===== src/rtl/mem_lsu_if.sv =====
// Request/response and RAM-port bundle for the load/store unit.
// The slave modport is the LSU; master is the core + RAM side.
interface mem_lsu_if #(
    parameter int XLEN = 64
);
    logic            req_valid;
    logic            req_ready;
    logic            req_wen;
    logic [1:0]      req_size;
    logic            req_unsigned;
    logic [XLEN-1:0] req_addr;
    logic [XLEN-1:0] req_wdata;
    logic            resp_valid;
    logic [XLEN-1:0] resp_rdata;
    logic            resp_split;
    logic            mem_rd_ena;
    logic            mem_wr_ena;
    logic [7:0]      byte_enable;
    logic [XLEN-1:0] mem_addr;
    logic [XLEN-1:0] mem_wr_data;
    logic [XLEN-1:0] mem_rd_data;

    modport slave (
        input  req_valid, req_wen, req_size, req_unsigned, req_addr, req_wdata, mem_rd_data,
        output req_ready, resp_valid, resp_rdata, resp_split,
        output mem_rd_ena, mem_wr_ena, byte_enable, mem_addr, mem_wr_data
    );

    modport master (
        output req_valid, req_wen, req_size, req_unsigned, req_addr, req_wdata, mem_rd_data,
        input  req_ready, resp_valid, resp_rdata, resp_split,
        input  mem_rd_ena, mem_wr_ena, byte_enable, mem_addr, mem_wr_data
    );
endinterface


===== src/rtl/mem_lsu.sv =====
// Load/store initiator: turns byte-addressed core requests into dword-aligned,
// byte-masked RAM beats, splitting accesses that straddle a dword boundary.
module mem_lsu #(
    parameter int XLEN = 64
) (
    input logic      clk,
    input logic      rst_n,
    mem_lsu_if.slave bus
);
    localparam logic [1:0] IDLE  = 2'd0;
    localparam logic [1:0] BEAT0 = 2'd1;
    localparam logic [1:0] BEAT1 = 2'd2;
    localparam logic [1:0] RESP  = 2'd3;

    logic [1:0]      state;
    logic            c_wen;
    logic [1:0]      c_size;
    logic            c_uns;
    logic [XLEN-1:0] c_addr;
    logic [XLEN-1:0] c_wdata;
    logic [XLEN-1:0] lo;
    logic [XLEN-1:0] hi;

    logic [2:0]        off;
    logic [3:0]        nbytes;
    logic [15:0]       mask16;
    logic [6:0]        shamt;
    logic [2*XLEN-1:0] wide_wdata;
    logic              split;
    logic [XLEN-1:0]   hi_eff;
    logic [XLEN-1:0]   ld_raw;
    logic [XLEN-1:0]   ld_ext;
    logic [XLEN-1:0]   a0;

    assign off        = c_addr[2:0];
    assign nbytes     = 4'd1 << c_size;
    assign mask16     = ((16'd1 << nbytes) - 16'd1) << off;
    assign shamt      = {1'b0, off, 3'b000};
    assign wide_wdata = {{XLEN{1'b0}}, c_wdata} << shamt;
    assign split      = ({1'b0, off} + nbytes) > 4'd8;
    assign a0         = {c_addr[XLEN-1:3], 3'b000};

    // hi is stale on non-split loads, so it must not leak into the result
    assign hi_eff = split ? hi : '0;
    assign ld_raw = XLEN'({hi_eff, lo} >> shamt);

    always_comb begin
        ld_ext = ld_raw;
        case (c_size)
            2'd0: ld_ext = {{(XLEN-8){~c_uns & ld_raw[7]}}, ld_raw[7:0]};
            2'd1: ld_ext = {{(XLEN-16){~c_uns & ld_raw[15]}}, ld_raw[15:0]};
            2'd2: ld_ext = {{(XLEN-32){~c_uns & ld_raw[31]}}, ld_raw[31:0]};
            default: ld_ext = ld_raw;
        endcase
    end

    always_comb begin
        bus.req_ready   = (state == IDLE);
        bus.resp_valid  = 1'b0;
        bus.resp_rdata  = '0;
        bus.resp_split  = 1'b0;
        bus.mem_rd_ena  = 1'b0;
        bus.mem_wr_ena  = 1'b0;
        bus.byte_enable = '0;
        bus.mem_addr    = '0;
        bus.mem_wr_data = '0;
        case (state)
            BEAT0: begin
                bus.mem_addr    = a0;
                bus.byte_enable = mask16[7:0];
                bus.mem_wr_data = wide_wdata[XLEN-1:0];
                bus.mem_rd_ena  = ~c_wen;
                bus.mem_wr_ena  = c_wen;
            end
            BEAT1: begin
                bus.mem_addr    = a0 + XLEN'(8);
                bus.byte_enable = mask16[15:8];
                bus.mem_wr_data = wide_wdata[2*XLEN-1:XLEN];
                bus.mem_rd_ena  = ~c_wen;
                bus.mem_wr_ena  = c_wen;
            end
            RESP: begin
                bus.resp_valid = 1'b1;
                bus.resp_rdata = c_wen ? '0 : ld_ext;
                bus.resp_split = split;
            end
            default: ;
        endcase
    end

    always_ff @(posedge clk or negedge rst_n) begin
        if (!rst_n) begin
            state   <= IDLE;
            c_wen   <= 1'b0;
            c_size  <= '0;
            c_uns   <= 1'b0;
            c_addr  <= '0;
            c_wdata <= '0;
            lo      <= '0;
            hi      <= '0;
        end else begin
            case (state)
                IDLE: if (bus.req_valid) begin
                    c_wen   <= bus.req_wen;
                    c_size  <= bus.req_size;
                    c_uns   <= bus.req_unsigned;
                    c_addr  <= bus.req_addr;
                    c_wdata <= bus.req_wdata;
                    state   <= BEAT0;
                end
                BEAT0: begin
                    if (!c_wen) lo <= bus.mem_rd_data;
                    state <= split ? BEAT1 : RESP;
                end
                BEAT1: begin
                    if (!c_wen) hi <= bus.mem_rd_data;
                    state <= RESP;
                end
                default: state <= IDLE;
            endcase
        end
    end
endmodule

===== src/flat_wrapper.sv =====
// flat-port wrapper written by rule: the top's interface ports become plain ports
module mem_lsu_flat 
#(
    parameter int XLEN = 64
)
  (clk, rst_n, bus_req_valid, bus_req_wen, bus_req_size, bus_req_unsigned, bus_req_addr, bus_req_wdata, bus_mem_rd_data, bus_req_ready, bus_resp_valid, bus_resp_rdata, bus_resp_split, bus_mem_rd_ena, bus_mem_wr_ena, bus_byte_enable, bus_mem_addr, bus_mem_wr_data);
  mem_lsu_if #(.XLEN(XLEN)) bus_i ();
  input logic clk;
  input logic rst_n;
  input wire logic [$bits(bus_i.req_valid)-1:0] bus_req_valid;
  input wire logic [$bits(bus_i.req_wen)-1:0] bus_req_wen;
  input wire logic [$bits(bus_i.req_size)-1:0] bus_req_size;
  input wire logic [$bits(bus_i.req_unsigned)-1:0] bus_req_unsigned;
  input wire logic [$bits(bus_i.req_addr)-1:0] bus_req_addr;
  input wire logic [$bits(bus_i.req_wdata)-1:0] bus_req_wdata;
  input wire logic [$bits(bus_i.mem_rd_data)-1:0] bus_mem_rd_data;
  output wire logic [$bits(bus_i.req_ready)-1:0] bus_req_ready;
  output wire logic [$bits(bus_i.resp_valid)-1:0] bus_resp_valid;
  output wire logic [$bits(bus_i.resp_rdata)-1:0] bus_resp_rdata;
  output wire logic [$bits(bus_i.resp_split)-1:0] bus_resp_split;
  output wire logic [$bits(bus_i.mem_rd_ena)-1:0] bus_mem_rd_ena;
  output wire logic [$bits(bus_i.mem_wr_ena)-1:0] bus_mem_wr_ena;
  output wire logic [$bits(bus_i.byte_enable)-1:0] bus_byte_enable;
  output wire logic [$bits(bus_i.mem_addr)-1:0] bus_mem_addr;
  output wire logic [$bits(bus_i.mem_wr_data)-1:0] bus_mem_wr_data;
  assign bus_i.req_valid = bus_req_valid;
  assign bus_i.req_wen = bus_req_wen;
  assign bus_i.req_size = bus_req_size;
  assign bus_i.req_unsigned = bus_req_unsigned;
  assign bus_i.req_addr = bus_req_addr;
  assign bus_i.req_wdata = bus_req_wdata;
  assign bus_i.mem_rd_data = bus_mem_rd_data;
  assign bus_req_ready = bus_i.req_ready;
  assign bus_resp_valid = bus_i.resp_valid;
  assign bus_resp_rdata = bus_i.resp_rdata;
  assign bus_resp_split = bus_i.resp_split;
  assign bus_mem_rd_ena = bus_i.mem_rd_ena;
  assign bus_mem_wr_ena = bus_i.mem_wr_ena;
  assign bus_byte_enable = bus_i.byte_enable;
  assign bus_mem_addr = bus_i.mem_addr;
  assign bus_mem_wr_data = bus_i.mem_wr_data;
  mem_lsu #(.XLEN(XLEN)) u_core (.clk(clk), .rst_n(rst_n), .bus(bus_i));
endmodule

===== config.mk =====
export PLATFORM = asap7
export DESIGN_NAME = mem_lsu_flat
export DESIGN_NICKNAME = d
export VERILOG_FILES = /design/src/rtl/mem_lsu_if.sv /design/src/rtl/mem_lsu.sv /design/src/flat_wrapper.sv
export SDC_FILE = /design/constraint.sdc
export NUM_CORES = 1
export LEC_CHECK = 0
export BUFFER_PORTS_ARGS = -buffer_cell BUFx2_ASAP7_75t_R
export CAP_MARGIN = 15
export CORE_UTILIZATION = 25
export CORNER = TC
export DETAILED_ROUTE_END_ITERATION = 8
export PLACE_DENSITY = 0.56
export SKIP_CTS_REPAIR_TIMING = 1
export SYNTH_ARGS = -nofsm -noshare
export SYNTH_HDL_FRONTEND = slang
export SYNTH_SLANG_ARGS = --single-unit

===== constraint.sdc =====
# times in ps, capacitances in fF
create_clock -name clk -period 340 [get_ports clk]
set_clock_uncertainty 10 [all_clocks]
set_input_delay 17 -clock clk [delete_from_list [all_inputs] [get_ports clk]]
set_output_delay 17 -clock clk [all_outputs]
set_load 5 [all_outputs]

# ---- After elaboration in Yosys (flattened, before gate mapping)
# Index checks and enable logic that the tools add are counted.
# W data, S select, Z words.
dict set report word_totals {
  reg_bits 262
  wordCells 48
  output_inout_bits 205
}
dict set report classes {
  shift 5
  muxes 14
  n_addsub 3
  n_eq_ne 6
  order_cmp 1
  reduce_logical 6
  n_bitwise 5
}
# cell n
set ops {}
lappend ops {{$pmux W64 S2} 2}
lappend ops {{$mux W64} 3}
lappend ops {{$pmux W64 S3} 1}
lappend ops {{$shl A64 B6 Y128} 1}
lappend ops {{$shr A128 B6 Y64} 1}
lappend ops {{$add A64 B4 Y64 const B} 1}
lappend ops {{$pmux W8 S2} 1}
lappend ops {{$shl A1 B4 Y16 const A} 1}
lappend ops {{$shl A16 B3 Y16} 1}
lappend ops {{$sub A16 B1 Y16 const B} 1}
lappend ops {{$eq A2 B2 Y1 const B} 3}
lappend ops {{$pmux W2 S3} 1}
lappend ops {{$reduce_and A2 Y1} 3}
lappend ops {{$mux W1} 5}
lappend ops {{$add A3 B4 Y4} 1}
lappend ops {{$eq A2 B1 Y1 const B} 2}
lappend ops {{$gt A4 B4 Y1 const B} 1}
lappend ops {{$logic_not A2 Y1} 2}
lappend ops {{$shl A1 B2 Y4 const A} 1}
lappend ops {{$and A1 B1 Y1} 3}
lappend ops {{$mux W2} 1}
lappend ops {{$ne A2 B2 Y1 const B} 1}
lappend ops {{$not A1 Y1} 2}
lappend ops {{$reduce_or A2 Y1} 1}

# ---- Logic depth before layout (Yosys ltp)
# Gate-level depths: netlist of the first run.
dict set report logic_depth {
  ltp_word 9
  mapped_depth 9
  depth_no_buf 6
}

# ---- Least setup slack after synthesis of the first run
# No wires, ideal clock.
dict set report synth_path {
  path_type {register to output}
  from {register u_core.c_addr[0]}
  to {output port bus_mem_wr_data[2]}
  arrival_ps 366.1
  setup_slack_ps -53.1
  path_buffers 4
  t_required_ps 313.0
  path_stages_with_launch 9
  cell_sequence {DFFASRHQNx1 BUFx2 BUFx2 BUFx3 BUFx3 NAND2x1 OAI22x1 OA211x2 AO21x1}
}
dict set report synth_via {
  elab_chain_len 2
}
# item line
set synth_lines {}
lappend synth_lines {{from (decl)} mem_lsu.sv:19} ;# logic [XLEN-1:0] c_addr;
lappend synth_lines {{from (signal assigned)} mem_lsu.sv:107} ;# c_addr <= bus.req_addr;
lappend synth_lines {{$shl A64 B6 Y128} mem_lsu.sv:39} ;# assign wide_wdata = {{XLEN{1'b0}}, c_wdata} << shamt;
lappend synth_lines {{$pmux W64 S2} mem_lsu.sv:67} ;# case (state)
lappend synth_lines {{to (decl)} flat_wrapper.sv:25} ;# output wire logic [$bits(bus_i.mem_wr_data)-1:0] bus_mem_wr_data;
# Every way passes these cells.

# ---- Worst setup path after layout of the first run
dict set report layout_path {
  from {register u_core.c_addr[1]}
  to {output port bus_resp_rdata[42]}
}
dict set report layout_via {
  elab_chain_len 8
  word_cells_on_any_way 10
  cone_classes {add/sub (1); order compare (1); shift (1); mux (4); bitwise (3)}
}
# item line
set layout_lines {}
lappend layout_lines {{$add A3 B4 Y4} mem_lsu.sv:40} ;# assign split = ({1'b0, off} + nbytes) > 4'd8;
lappend layout_lines {{$gt A4 B4 Y1} mem_lsu.sv:40}
lappend layout_lines {{$mux W64} mem_lsu.sv:44} ;# assign hi_eff = split ? hi : '0;
lappend layout_lines {{$shr A128 B6 Y64 (*)} mem_lsu.sv:45} ;# assign ld_raw = XLEN'({hi_eff, lo} >> shamt);
lappend layout_lines {{$and A1 B1 Y1 (on tied branches)} {mem_lsu.sv:52, mem_lsu.sv:50, mem_lsu.sv:51}}
lappend layout_lines {{$pmux W64 S3 (*)} mem_lsu.sv:49} ;# case (c_size)
lappend layout_lines {{$mux W64 (*)} mem_lsu.sv:84} ;# bus.resp_rdata = c_wen ? '0 : ld_ext;
lappend layout_lines {{$mux W64 (*)} mem_lsu.sv:67}
lappend layout_lines {{to (decl)} flat_wrapper.sv:19} ;# output wire logic [$bits(bus_i.resp_rdata)-1:0] bus_resp_rdata;
# Every way passes the cells marked *; elsewhere a longest branch is shown, timed or not.

==> impl_metrics.yaml, run 1 <==
synthesis:
  yosysMostFrequentCell: "AO21x1"
  yosysSeqAreaShare: 0.3403
  synth_ff_type: "DFFASRHQNx1"
  synth.distinct_cells: 34
  async_reset_ff_frac: 1.000
  yosys.area.top_type: "DFFASRHQNx1"
  ys_warn_count: 1
  yosys-top-cells-count: "AO21x1 (425), DFFASRHQNx1 (254), NOR2x1 (242)"
  synth_cells: 2276
  synth_top_area_frac: 0.3403
  synth_seq_cells: 254
  avgSynthCellArea_sq_um: 0.1243
  netlist_area_sq_um: 282.9
  synth_area_leaders: "DFFASRHQNx1 (34%), AO21x1 (13%), NOR2x1 (7.5%)"
place:
  dp_hpwl_um: 8816
  portBuffers: 400
  globalplace.congestion: 0.5987
  place_ws_ps: -49.40
die:
  chipWidth_um: 35.64
  core_sq_um: 1125
  fp.dieArea_sq_um: 1270
  num_rows: 124
  ios: 404
  start_util: 0.2516
  die_height_um: 35.64
job:
  drv_cap: 0
final_layout:
  drive_gt1_frac: 0.5321
  final_nets: 3921
  syn_to_final_growth_pct: 45.90
  diodes: 0
  final_util: 0.3671
timing:
  rsz0062_at_grt: "yes"
  setup_viol: 200
  finalCritPeriodShare: 1.407
  tightest_slew_ps: 189.1
  finalCriticalPeriod_ps: 478.5
  relSlewSlack: 0.4091
  fin_setup_tns_ps: -22438
  final-hold-violation-count: 94
  setup_ws_ps: -138.5
  fmax_mhz: 2090
  drv_slew: 0
  holdWs_ps: -31.81
routing:
  dr_wl_m3_um: 5448
  drt-total-wl_um: 11500
  dr.pass1.iters: 6
  dr_wl_m4_um: 1385
  drt-m2-wl_um: 4300
  wl_per_cell_um: 2.842
  vias: 29450
  vias_per_cell: 7.280
  drcViolationCount: 0
  first_iter_violations: 780
  drtAntennaViolNets: 0
setup_path:
  crit_family: "compound AO/OA/AOI/OAI gates"
  worstSetupPathDepth: 9
  start_kind: "flop"
  worstPathArrival_ps: 452
  critPathKind: "reg -> out"
  critPathBufInv: 3
  required_ps: 313
  crit_path_cell_trace: "BUFx10, NAND2x1, OA211x2, AO21x1, AND5x1, OR4x1, BUFx6f, AO32x2, BUFx3"
  slowest_delay_ps: 64
  slowest_stage: "DFFASRHQNx1"
  cp-end-kind: "primary output"
  critPathMaxFanout: 32
  r2r.worst_path.cells: 9
clock_tree:
  insertion_delay_ps: 91
  clkSinkCount: 254
  cts_buffers: 18
  htreeDepth: 1
  cts_tree: "built"
  clockBufferDepth: 3
  clk_pin_slew_ps: 17
  root_buffer: "BUFx8"
global_route:
  grt_max_degree: 97
  grt_pass1_vias: 22160
  grt.overflow.total: 0
  grt_use_total: 0.09925
  grt_pass1_wl_um: 15100
pwr:
  irDropWorstVdd_mv: 8.104
  leakagePower_nw: 346.9
  p_per_area_nw_per_um2: 23680
  power_w: 0.009777
outcome:
  status: "complete, but fails checks"
  violations: "negative hold slack, negative setup slack"
hold_path:
  whs_path_depth: 4
  min_path_type: "in -> reg"
==> logic make-up (layout without fill, tap and decap cells) <==
group                    count (synthesis)  after routing  synth area share
flip-flops                             254            254            0.3403
XOR/XNOR                                42             42           0.02381
buffers and inverters                  350           1553           0.07601
AO/OA/AOI/OAI                          854            854            0.3159
AND/OR/NAND/NOR                        772            772            0.2428
adder cells (fa/ha/maj)                  2              2         0.0009275
other                                    2            257         0.0003092
==> per-layer routing <==
layer | track usage | share of wire | up-vias
M2 | 0.2307 | 0.37 | 16390
M1 | - | - | 10640
M7 | 0 | 0 | -
M3 | 0.1872 | 0.47 | 2115
M4 | 0.04199 | 0.12 | 301
M6 | 0 | 0 | 0
M5 | 0.02722 | 0.032 | 2
==> worst min-delay path, delay by kind of cell <==
| family | cells | cell delay (ps) |
|---|---|---|
| buffers and inverters | 3 | 49 |
| AO/OA/AOI/OAI | 1 | 19 |
==> final timing paths <==
path                                               from                        endpoint  slack, ps
hold / removal                         bus_req_addr[12]   u_core.c_addr[12]$_DFFE_PN0P_        -32
max in group asynchronous                         rst_n       u_core.hi[22]$_DFFE_PN0P_        133
setup / recovery           u_core.c_addr[1]$_DFFE_PN0P_              bus_resp_rdata[42]       -139
min in group asynchronous                         rst_n  u_core.c_wdata[26]$_DFFE_PN0P_         13
setup reg to reg            u_core.state[0]$_DFFE_PN0P_       u_core.lo[22]$_DFFE_PN0P_         21
hold reg to reg               u_core.hi[54]$_DFFE_PN0P_       u_core.hi[54]$_DFFE_PN0P_         60
==> flip-flops by register name (all words and copies together) (netlist names) <==
| register | count |
|---|---|
| u_core.state | 2 |
| u_core.hi | 56 |
| u_core.c_wen | 1 |
| u_core.c_addr | 64 |
| u_core.c_wdata | 64 |
| u_core.c_uns | 1 |
| u_core.c_size | 2 |
| u_core.lo | 64 |
==> power by group <==
part | internal (W) | total, W | switching [W] | leakage, nW
clock | 0.000393 | 0.000772 | 0.000379 | 10.8
sequential | 0.00149 | 0.00194 | 0.000454 | 43.2
combinational | 0.00344 | 0.00706 | 0.00362 | 293
total | 0.00532 | 0.00978 | 0.00446 | 347
==> through the flow <==
stage	area [sq um]	std cells	hold WS [ps]
final	412.8	4045	-31.81
after global routing	412.8	4045	-34.87
after CTS	354.5	3346	-83.70
after detailed placement	347.2	3314	18.26
after global placement	347.2	3314	18.99
after floorplan	296.6	2531	-14.16
==> placed cells by master, fill, tap and decap left out, types with 34 or more instances in the layout <==
cell type	count
AND2x2	121
AND3x1	39
AO21x1	416
BUFx2	994
BUFx3	257
BUFx6f	93
DFFASRHQNx1	254
INVx1	137
NAND2x1	167
NOR2x1	242
OA211x2	172
OA21x2	83
OR2x2	36
OR3x1	66
OR4x1	34
TIEHIx1	254
XOR2x2	40
==> cell type report <==
class | count | area [sq um]
Fill cell | 5716 | 711.7
Multi-Input combinational cell | 1670 | 168.0
Timing Repair Buffer | 1381 | 114.7
Sequential cell | 254 | 96.29
Tie cell | 257 | 11.24
Tap cell | 311 | 9.069
Inverter | 140 | 6.182
Clock buffer | 22 | 6.080
Clock inverter | 10 | 1.268
No activity file was read; power rests on OpenSTA's default activity.
==> run 2: changes to the inputs <==
--- a/config.mk
+++ b/config.mk
@@ -5,6 +5,7 @@
 export SDC_FILE = /design/constraint.sdc
 export NUM_CORES = 1
 export LEC_CHECK = 0
+export ABC_AREA = 1
 export BUFFER_PORTS_ARGS = -buffer_cell BUFx2_ASAP7_75t_R
 export CAP_MARGIN = 15
 export CORE_UTILIZATION = 25
==> run 2 against run 1 <==
Effect of this change: the run still ends with negative hold slack, negative setup slack unresolved; clock power grew 3.9%; global-route usage shrank 0.16 points; cell count grew 8.7%; largest cell class unchanged.
==> impl_metrics.yaml, run 2 <==
outcome:
  status: "complete, but fails checks"
  violations: "negative hold slack, negative setup slack"
timing:
  finalCriticalPeriod_ps: 489.1
  holdWs_ps: -14.05
  setup_viol: 262
  final-hold-violation-count: 93
  rsz0062_at_grt: "yes"
  fmax_mhz: 2045
  finalCritPeriodShare: 1.438
  setup_ws_ps: -149.1
  drv_slew: 0
  fin_setup_tns_ps: -21477
  tightest_slew_ps: 258.0
  relSlewSlack: 0.1936
pwr:
  p_per_area_nw_per_um2: 24570
  p_clk_frac: 0.072
  switching_share: 0.4615
  internal_power_w: 0.006033
  irDropWorstVdd_mv: 6.951
  leakagePower_nw: 404.5
  pwr-share-comb: 0.748
  seqPwrFrac: 0.180
  p_sw_w: 0.005170
setup_path:
  required_ps: 313
  critPathKind: "reg -> out"
  critPathMaxFanout: 8
  r2r.worst_path.cells: 13
  cp-end-kind: "primary output"
  worstPathArrival_ps: 462
  start_kind: "flop"
synthesis:
  synth_seq_cells: 254
  synth_area_leaders: "DFFASRHQNx1 (33%), AO21x1 (13%), NOR2x1 (9.6%)"
  synth_ff_type: "DFFASRHQNx1"
  ys_warn_count: 1
  async_reset_ff_frac: 1.000
  synth_top_area_frac: 0.3291
  yosys-top-cells-count: "AO21x1 (432), NOR2x1 (320), DFFASRHQNx1 (254)"
  synth_cells: 2416
  netlist_area_sq_um: 292.5
  yosysSeqAreaShare: 0.3291
  synth.distinct_cells: 39
  yosysMostFrequentCell: "AO21x1"
  yosys.area.top_type: "DFFASRHQNx1"
  avgSynthCellArea_sq_um: 0.1211
routing:
  first_iter_violations: 720
  drt-total-wl_um: 12300
  vias_per_cell: 7.074
  drcViolationCount: 0
  dr.pass1.iters: 4
  vias: 31100
  drtAntennaViolNets: 0
  wl_per_cell_um: 2.799
final_layout:
  diodes: 0
  syn_to_final_growth_pct: 55.86
  nFillCells: 5775
  final_common_cell: "BUFx2"
  design_area_sq_um: 456.0
  final_nets: 4267
  reg.largest.list: "u_core.c_addr x64, u_core.c_wdata x64, u_core.lo x64"
  drive_gt1_frac: 0.5110
  final_cell_mix: "BUFx2 (940), AO21x1 (424), BUFx3 (424), NOR2x1 (296)"
clock_tree:
  clockBufferDepth: 3
  clkSinkCount: 254
  insertion_delay_ps: 93
  htreeDepth: 1
  cts_tree: "built"
  clk_pin_slew_ps: 15
  cts_buffers: 19
  root_buffer: "BUFx8"
global_route:
  grt.overflow.total: 0
  grt_pass1_wl_um: 15360
  grt_max_degree: 96
  grt_use_total: 0.09765
  grt_pass1_vias: 22720
die:
  die_height_um: 36.21
  core_sq_um: 1163
  num_rows: 126
  chipWidth_um: 36.21
  ios: 404
  fp.dieArea_sq_um: 1311
  start_util: 0.2516
place:
  dp_hpwl_um: 8890
  portBuffers: 400
  placed_area_sq_um: 357.4
  globalplace.congestion: 0.6160
hold_path:
  whs_path_depth: 5
  min_path_type: "in -> reg"
job:
  drv_cap: 0
==> run 2: cell count changes after synthesis, moves of 55 or more <==
cell,previous run,this run
AND3x1,43,139
AOI21x1,16,160
NOR2x1,242,320
OA211x2,172,6
OA21x2,83,161
OR3x1,69,14
==> run 2: critical path, stage by stage, from the launching register on <==
cell         delay (ps)
DFFASRHQNx1          64
BUFx6f               27
BUFx3                24
NAND2x2              18
NAND2x2              15
NAND2x2              32
BUFx6f               33
BUFx12f              21
BUFx3                19
NAND2x1              10
AO21x1               22
AO21x1               23
OA21x2               21
AOI21x1              12
BUFx3                27
==> run 2: worst paths after layout <==
| check | startpoint | end | slack, ps |
|---|---|---|---|
| min in group asynchronous | rst_n | u_core.c_wdata[43]$_DFFE_PN0P_ | 27 |
| worst max-delay path | u_core.c_addr[0]$_DFFE_PN0P_ | bus_resp_rdata[32] | -149 |
| max in group asynchronous | rst_n | u_core.lo[56]$_DFFE_PN0P_ | 166 |
| worst min-delay path | bus_req_addr[27] | u_core.c_addr[27]$_DFFE_PN0P_ | -14 |
| worst min register to register | u_core.hi[53]$_DFFE_PN0P_ | u_core.hi[53]$_DFFE_PN0P_ | 60 |
| worst max register to register | u_core.state[0]$_DFFE_PN0P_ | u_core.hi[26]$_DFFE_PN0P_ | -18 |
==> run 2: power by group through the flow <==
stage	logic (W)	clock network [W]	registers, W
5_1_grt	0.00862	0.000838	0.00204
6_report	0.00838	0.000802	0.00202
3_5_place_dp	0.00666	0	0.00202
3_3_place_gp	0.00665	0	0.00202
2_1_floorplan	0.00498	0	0.00196
4_1_cts	0.00668	0.000807	0.00200
==> run 2: routing by layer <==
| metal | wire, um | GRT usage | vias to the layer above |
|---|---|---|---|
| M7 | 0 | 0 | - |
| M6 | 2 | 0 | 0 |
| M5 | 399 | 0.01884 | 2 |
| M4 | 1472 | 0.03975 | 345 |
| M3 | 5774 | 0.1854 | 2380 |
| M2 | 4654 | 0.2341 | 17100 |
| M1 | - | - | 11270 |
==> run 2: cell families (layout without fill, tap and decap cells) <==
family / after synthesis / in the layout / synth area share
AO/OA/AOI/OAI: 919 / 919 / 0.3246
AND/OR/NAND/NOR: 865 / 865 / 0.2648
buffers and inverters: 367 / 1776 / 0.07620
flip-flops: 254 / 254 / 0.3291
XOR/XNOR: 9 / 9 / 0.004934
other: 2 / 257 / 0.0002990
==> run 2: layout make-up <==
cell class	instances	area [sq um]	area share
Multi-Input combinational cell	1793	181.8	0.3988
Timing Repair Buffer	1571	141.3	0.3098
Sequential cell	254	96.29	0.2112
Tie cell	257	11.24	0.02465
Tap cell	316	9.215	0.02021
Inverter	171	8.136	0.01784
Clock buffer	24	6.415	0.01407
Clock inverter	9	1.473	0.003230
Timing Repair inverter	1	0.1021	0.0002238
==> run 2: metrics by stage <==
stage,setup slack [ps],utilization,instances,total power (W)
2_1_floorplan,-43.10,-,2671,0.006932
6_report,-149.1,0.3921,4396,0.01120
4_1_cts,-157.0,0.3141,3505,0.009490
3_5_place_dp,-57.92,0.3074,3472,0.008680
5_1_grt,-164.7,0.3921,4396,0.01150
3_3_place_gp,-50.69,0.3074,3472,0.008670
==> run 3: changes to the inputs <==
--- a/config.mk
+++ b/config.mk
@@ -8,10 +8,10 @@
 export ABC_AREA = 1
 export BUFFER_PORTS_ARGS = -buffer_cell BUFx2_ASAP7_75t_R
 export CAP_MARGIN = 15
-export CORE_UTILIZATION = 25
+export CORE_UTILIZATION = 40
 export CORNER = TC
 export DETAILED_ROUTE_END_ITERATION = 8
-export PLACE_DENSITY = 0.56
+export PLACE_DENSITY = 0.75
 export SKIP_CTS_REPAIR_TIMING = 1
 export SYNTH_ARGS = -nofsm -noshare
 export SYNTH_HDL_FRONTEND = slang
==> run 3 against run 2 <==
Effect of this change: the run still ends with negative hold slack, negative setup slack unresolved; clock-buffer cell count shrank 3; die area fell by 36%; total power is 6.5% lower; critical path depth fell by 1; largest power group unchanged.
==> impl_metrics.yaml, run 3 (synthesis results as in run 2) <==
setup_path:
  critPathMaxFanout: 9
  start_kind: "flop"
  critPathKind: "reg -> out"
  worstPathArrival_ps: 451
  required_ps: 313
  cp-end-kind: "primary output"
  regToRegSetupSlack_ps: -21
global_route:
  grt_pass1_vias: 22620
  grt_max_degree: 74
  grt_use_total: 0.1293
  grt.overflow.total: 0
  grt_pass1_wl_um: 13500
pwr:
  internal_power_w: 0.005560
  p_per_area_nw_per_um2: 24140
  irDropWorstVdd_mv: 13.11
  leakagePower_nw: 368.8
  p_clk_frac: 0.073
  p_sw_w: 0.004913
  switching_share: 0.4691
  pwr-share-comb: 0.734
  seqPwrFrac: 0.193
clock_tree:
  htreeDepth: 1
  clkSinkCount: 254
  root_buffer: "BUFx8"
  cts_buffers: 18
  clockBufferDepth: 3
  cts_tree: "built"
  clk_pin_slew_ps: 17
  insertion_delay_ps: 90
hold_path:
  min_path_type: "in -> reg"
place:
  globalplace.congestion: 0.6230
  portBuffers: 400
  place_ws_ps: -45.93
  placed_area_sq_um: 351.3
  dp_hpwl_um: 7359
  placed_cells: 3371
job:
  drv_cap: 0
final_layout:
  design_area_sq_um: 433.8
  reg.largest.list: "u_core.c_addr x64, u_core.c_wdata x64, u_core.lo x64"
  multi_input_area_sq_um: 180.2
  syn_to_final_growth_pct: 48.28
  nFillCells: 3342
  final_util: 0.6011
  seq_area_sq_um: 96.29
  final_cells: 4204
  final_common_cell: "BUFx2"
  diodes: 0
  final_nets: 4143
  final_cell_mix: "BUFx2 (943), AO21x1 (429), BUFx3 (379), NOR2x1 (304)"
  drive_gt1_frac: 0.4879
routing:
  wl_per_cell_um: 2.615
  first_iter_violations: 778
  dr.pass1.iters: 5
  dr_wl_m3_um: 5262
  vias: 31010
  drt-m2-wl_um: 3399
  drcViolationCount: 0
  drt-total-wl_um: 10990
  drtAntennaViolNets: 0
  dr_wl_m4_um: 1872
  vias_per_cell: 7.376
outcome:
  status: "complete, but fails checks"
  violations: "negative hold slack, negative setup slack"
die:
  core_sq_um: 721.7
  ios: 404
  fp.dieArea_sq_um: 843.5
  start_util: 0.4054
  num_rows: 99
  die_height_um: 29.04
  chipWidth_um: 29.04
timing:
  relSlewSlack: 0.2682
  finalCriticalPeriod_ps: 477.9
  tightest_slew_ps: 234.2
  final-hold-violation-count: 117
  drv_slew: 0
  setup_viol: 233
  setup_ws_ps: -137.9
  rsz0062_at_grt: "yes"
  fin_setup_tns_ps: -19094
  holdWs_ps: -14.70
  fmax_mhz: 2093
  finalCritPeriodShare: 1.406
-- run 3: cell count changes in the layout (fill, tap and decap cells not counted), moves of 8 or more --
cell	delta
BUFx6f	-49
NOR2x2	-8
AO22x1	+9
BUFx4f	-8
AO22x2	-9
BUFx3	-45
BUFx12f	-22
NOR2x1	+8
-- run 3: area by class of cell --
| type | instances | share of cell area |
|---|---|---|
| Clock buffer | 21 | 0.01368 |
| Clock inverter | 11 | 0.004201 |
| Inverter | 171 | 0.01882 |
| Multi-Input combinational cell | 1793 | 0.4153 |
| Sequential cell | 254 | 0.2220 |
| Tap cell | 248 | 0.01667 |
| Tie cell | 257 | 0.02591 |
| Timing Repair Buffer | 1449 | 0.2835 |
-- run 3: critical path: stages (launching register included) --
cell and delay (ps):
DFFASRHQNx1 67, BUFx6f 27, INVx3 8, OA21x2 23, OAI21x1 19, NAND2x2 30
BUFx3 27, INVx4 12, OR3x1 29, OA21x2 21, AOI21x1 23, OAI21x1 23
AOI21x1 17, BUFx3 26
-- run 3: metrics by stage --
step	hold WS (ps)	total power [W]
5_1_grt	-17.63	0.01073
2_1_floorplan	-14.16	0.006932
4_1_cts	-89.68	0.009143
3_3_place_gp	8.499	0.008341
3_5_place_dp	8.261	0.008378
6_report	-14.70	0.01047
-- run 3: power groups by stage --
stage	Combinational [W]	Sequential [W]	Clock, W
floorplan	0.00498	0.00196	0
global placement	0.00634	0.00200	0
detailed placement	0.00637	0.00200	0
CTS	0.00639	0.00199	0.000766
global route	0.00790	0.00204	0.000794
finish	0.00769	0.00202	0.000766
-- run 3: metal layers --
metal  share of wire  up-vias  global-route usage
M4              0.17      441             0.06802
M6            0.0012        2            0.001033
M3              0.48     3109              0.2366
M2              0.31    16420              0.3039
M5             0.040       12             0.03056
M7           0.00045        -                   0
M1                 -    11020                   -
-- run 3: path summary, 6_finish.rpt --
path,from,cells after the start,to
worst max-delay path,u_core.c_size[1]$_DFFE_PN0P_,13,bus_resp_rdata[28]
worst min-delay path,bus_req_wdata[6],5,u_core.c_wdata[6]$_DFFE_PN0P_
worst max register to register,u_core.state[0]$_DFFE_PN0P_,12,u_core.lo[9]$_DFFE_PN0P_
worst min register to register,u_core.lo[5]$_DFFE_PN0P_,2,u_core.lo[5]$_DFFE_PN0P_
max in group asynchronous,rst_n,7,u_core.c_wdata[34]$_DFFE_PN0P_
min in group asynchronous,rst_n,6,u_core.c_addr[12]$_DFFE_PN0P_
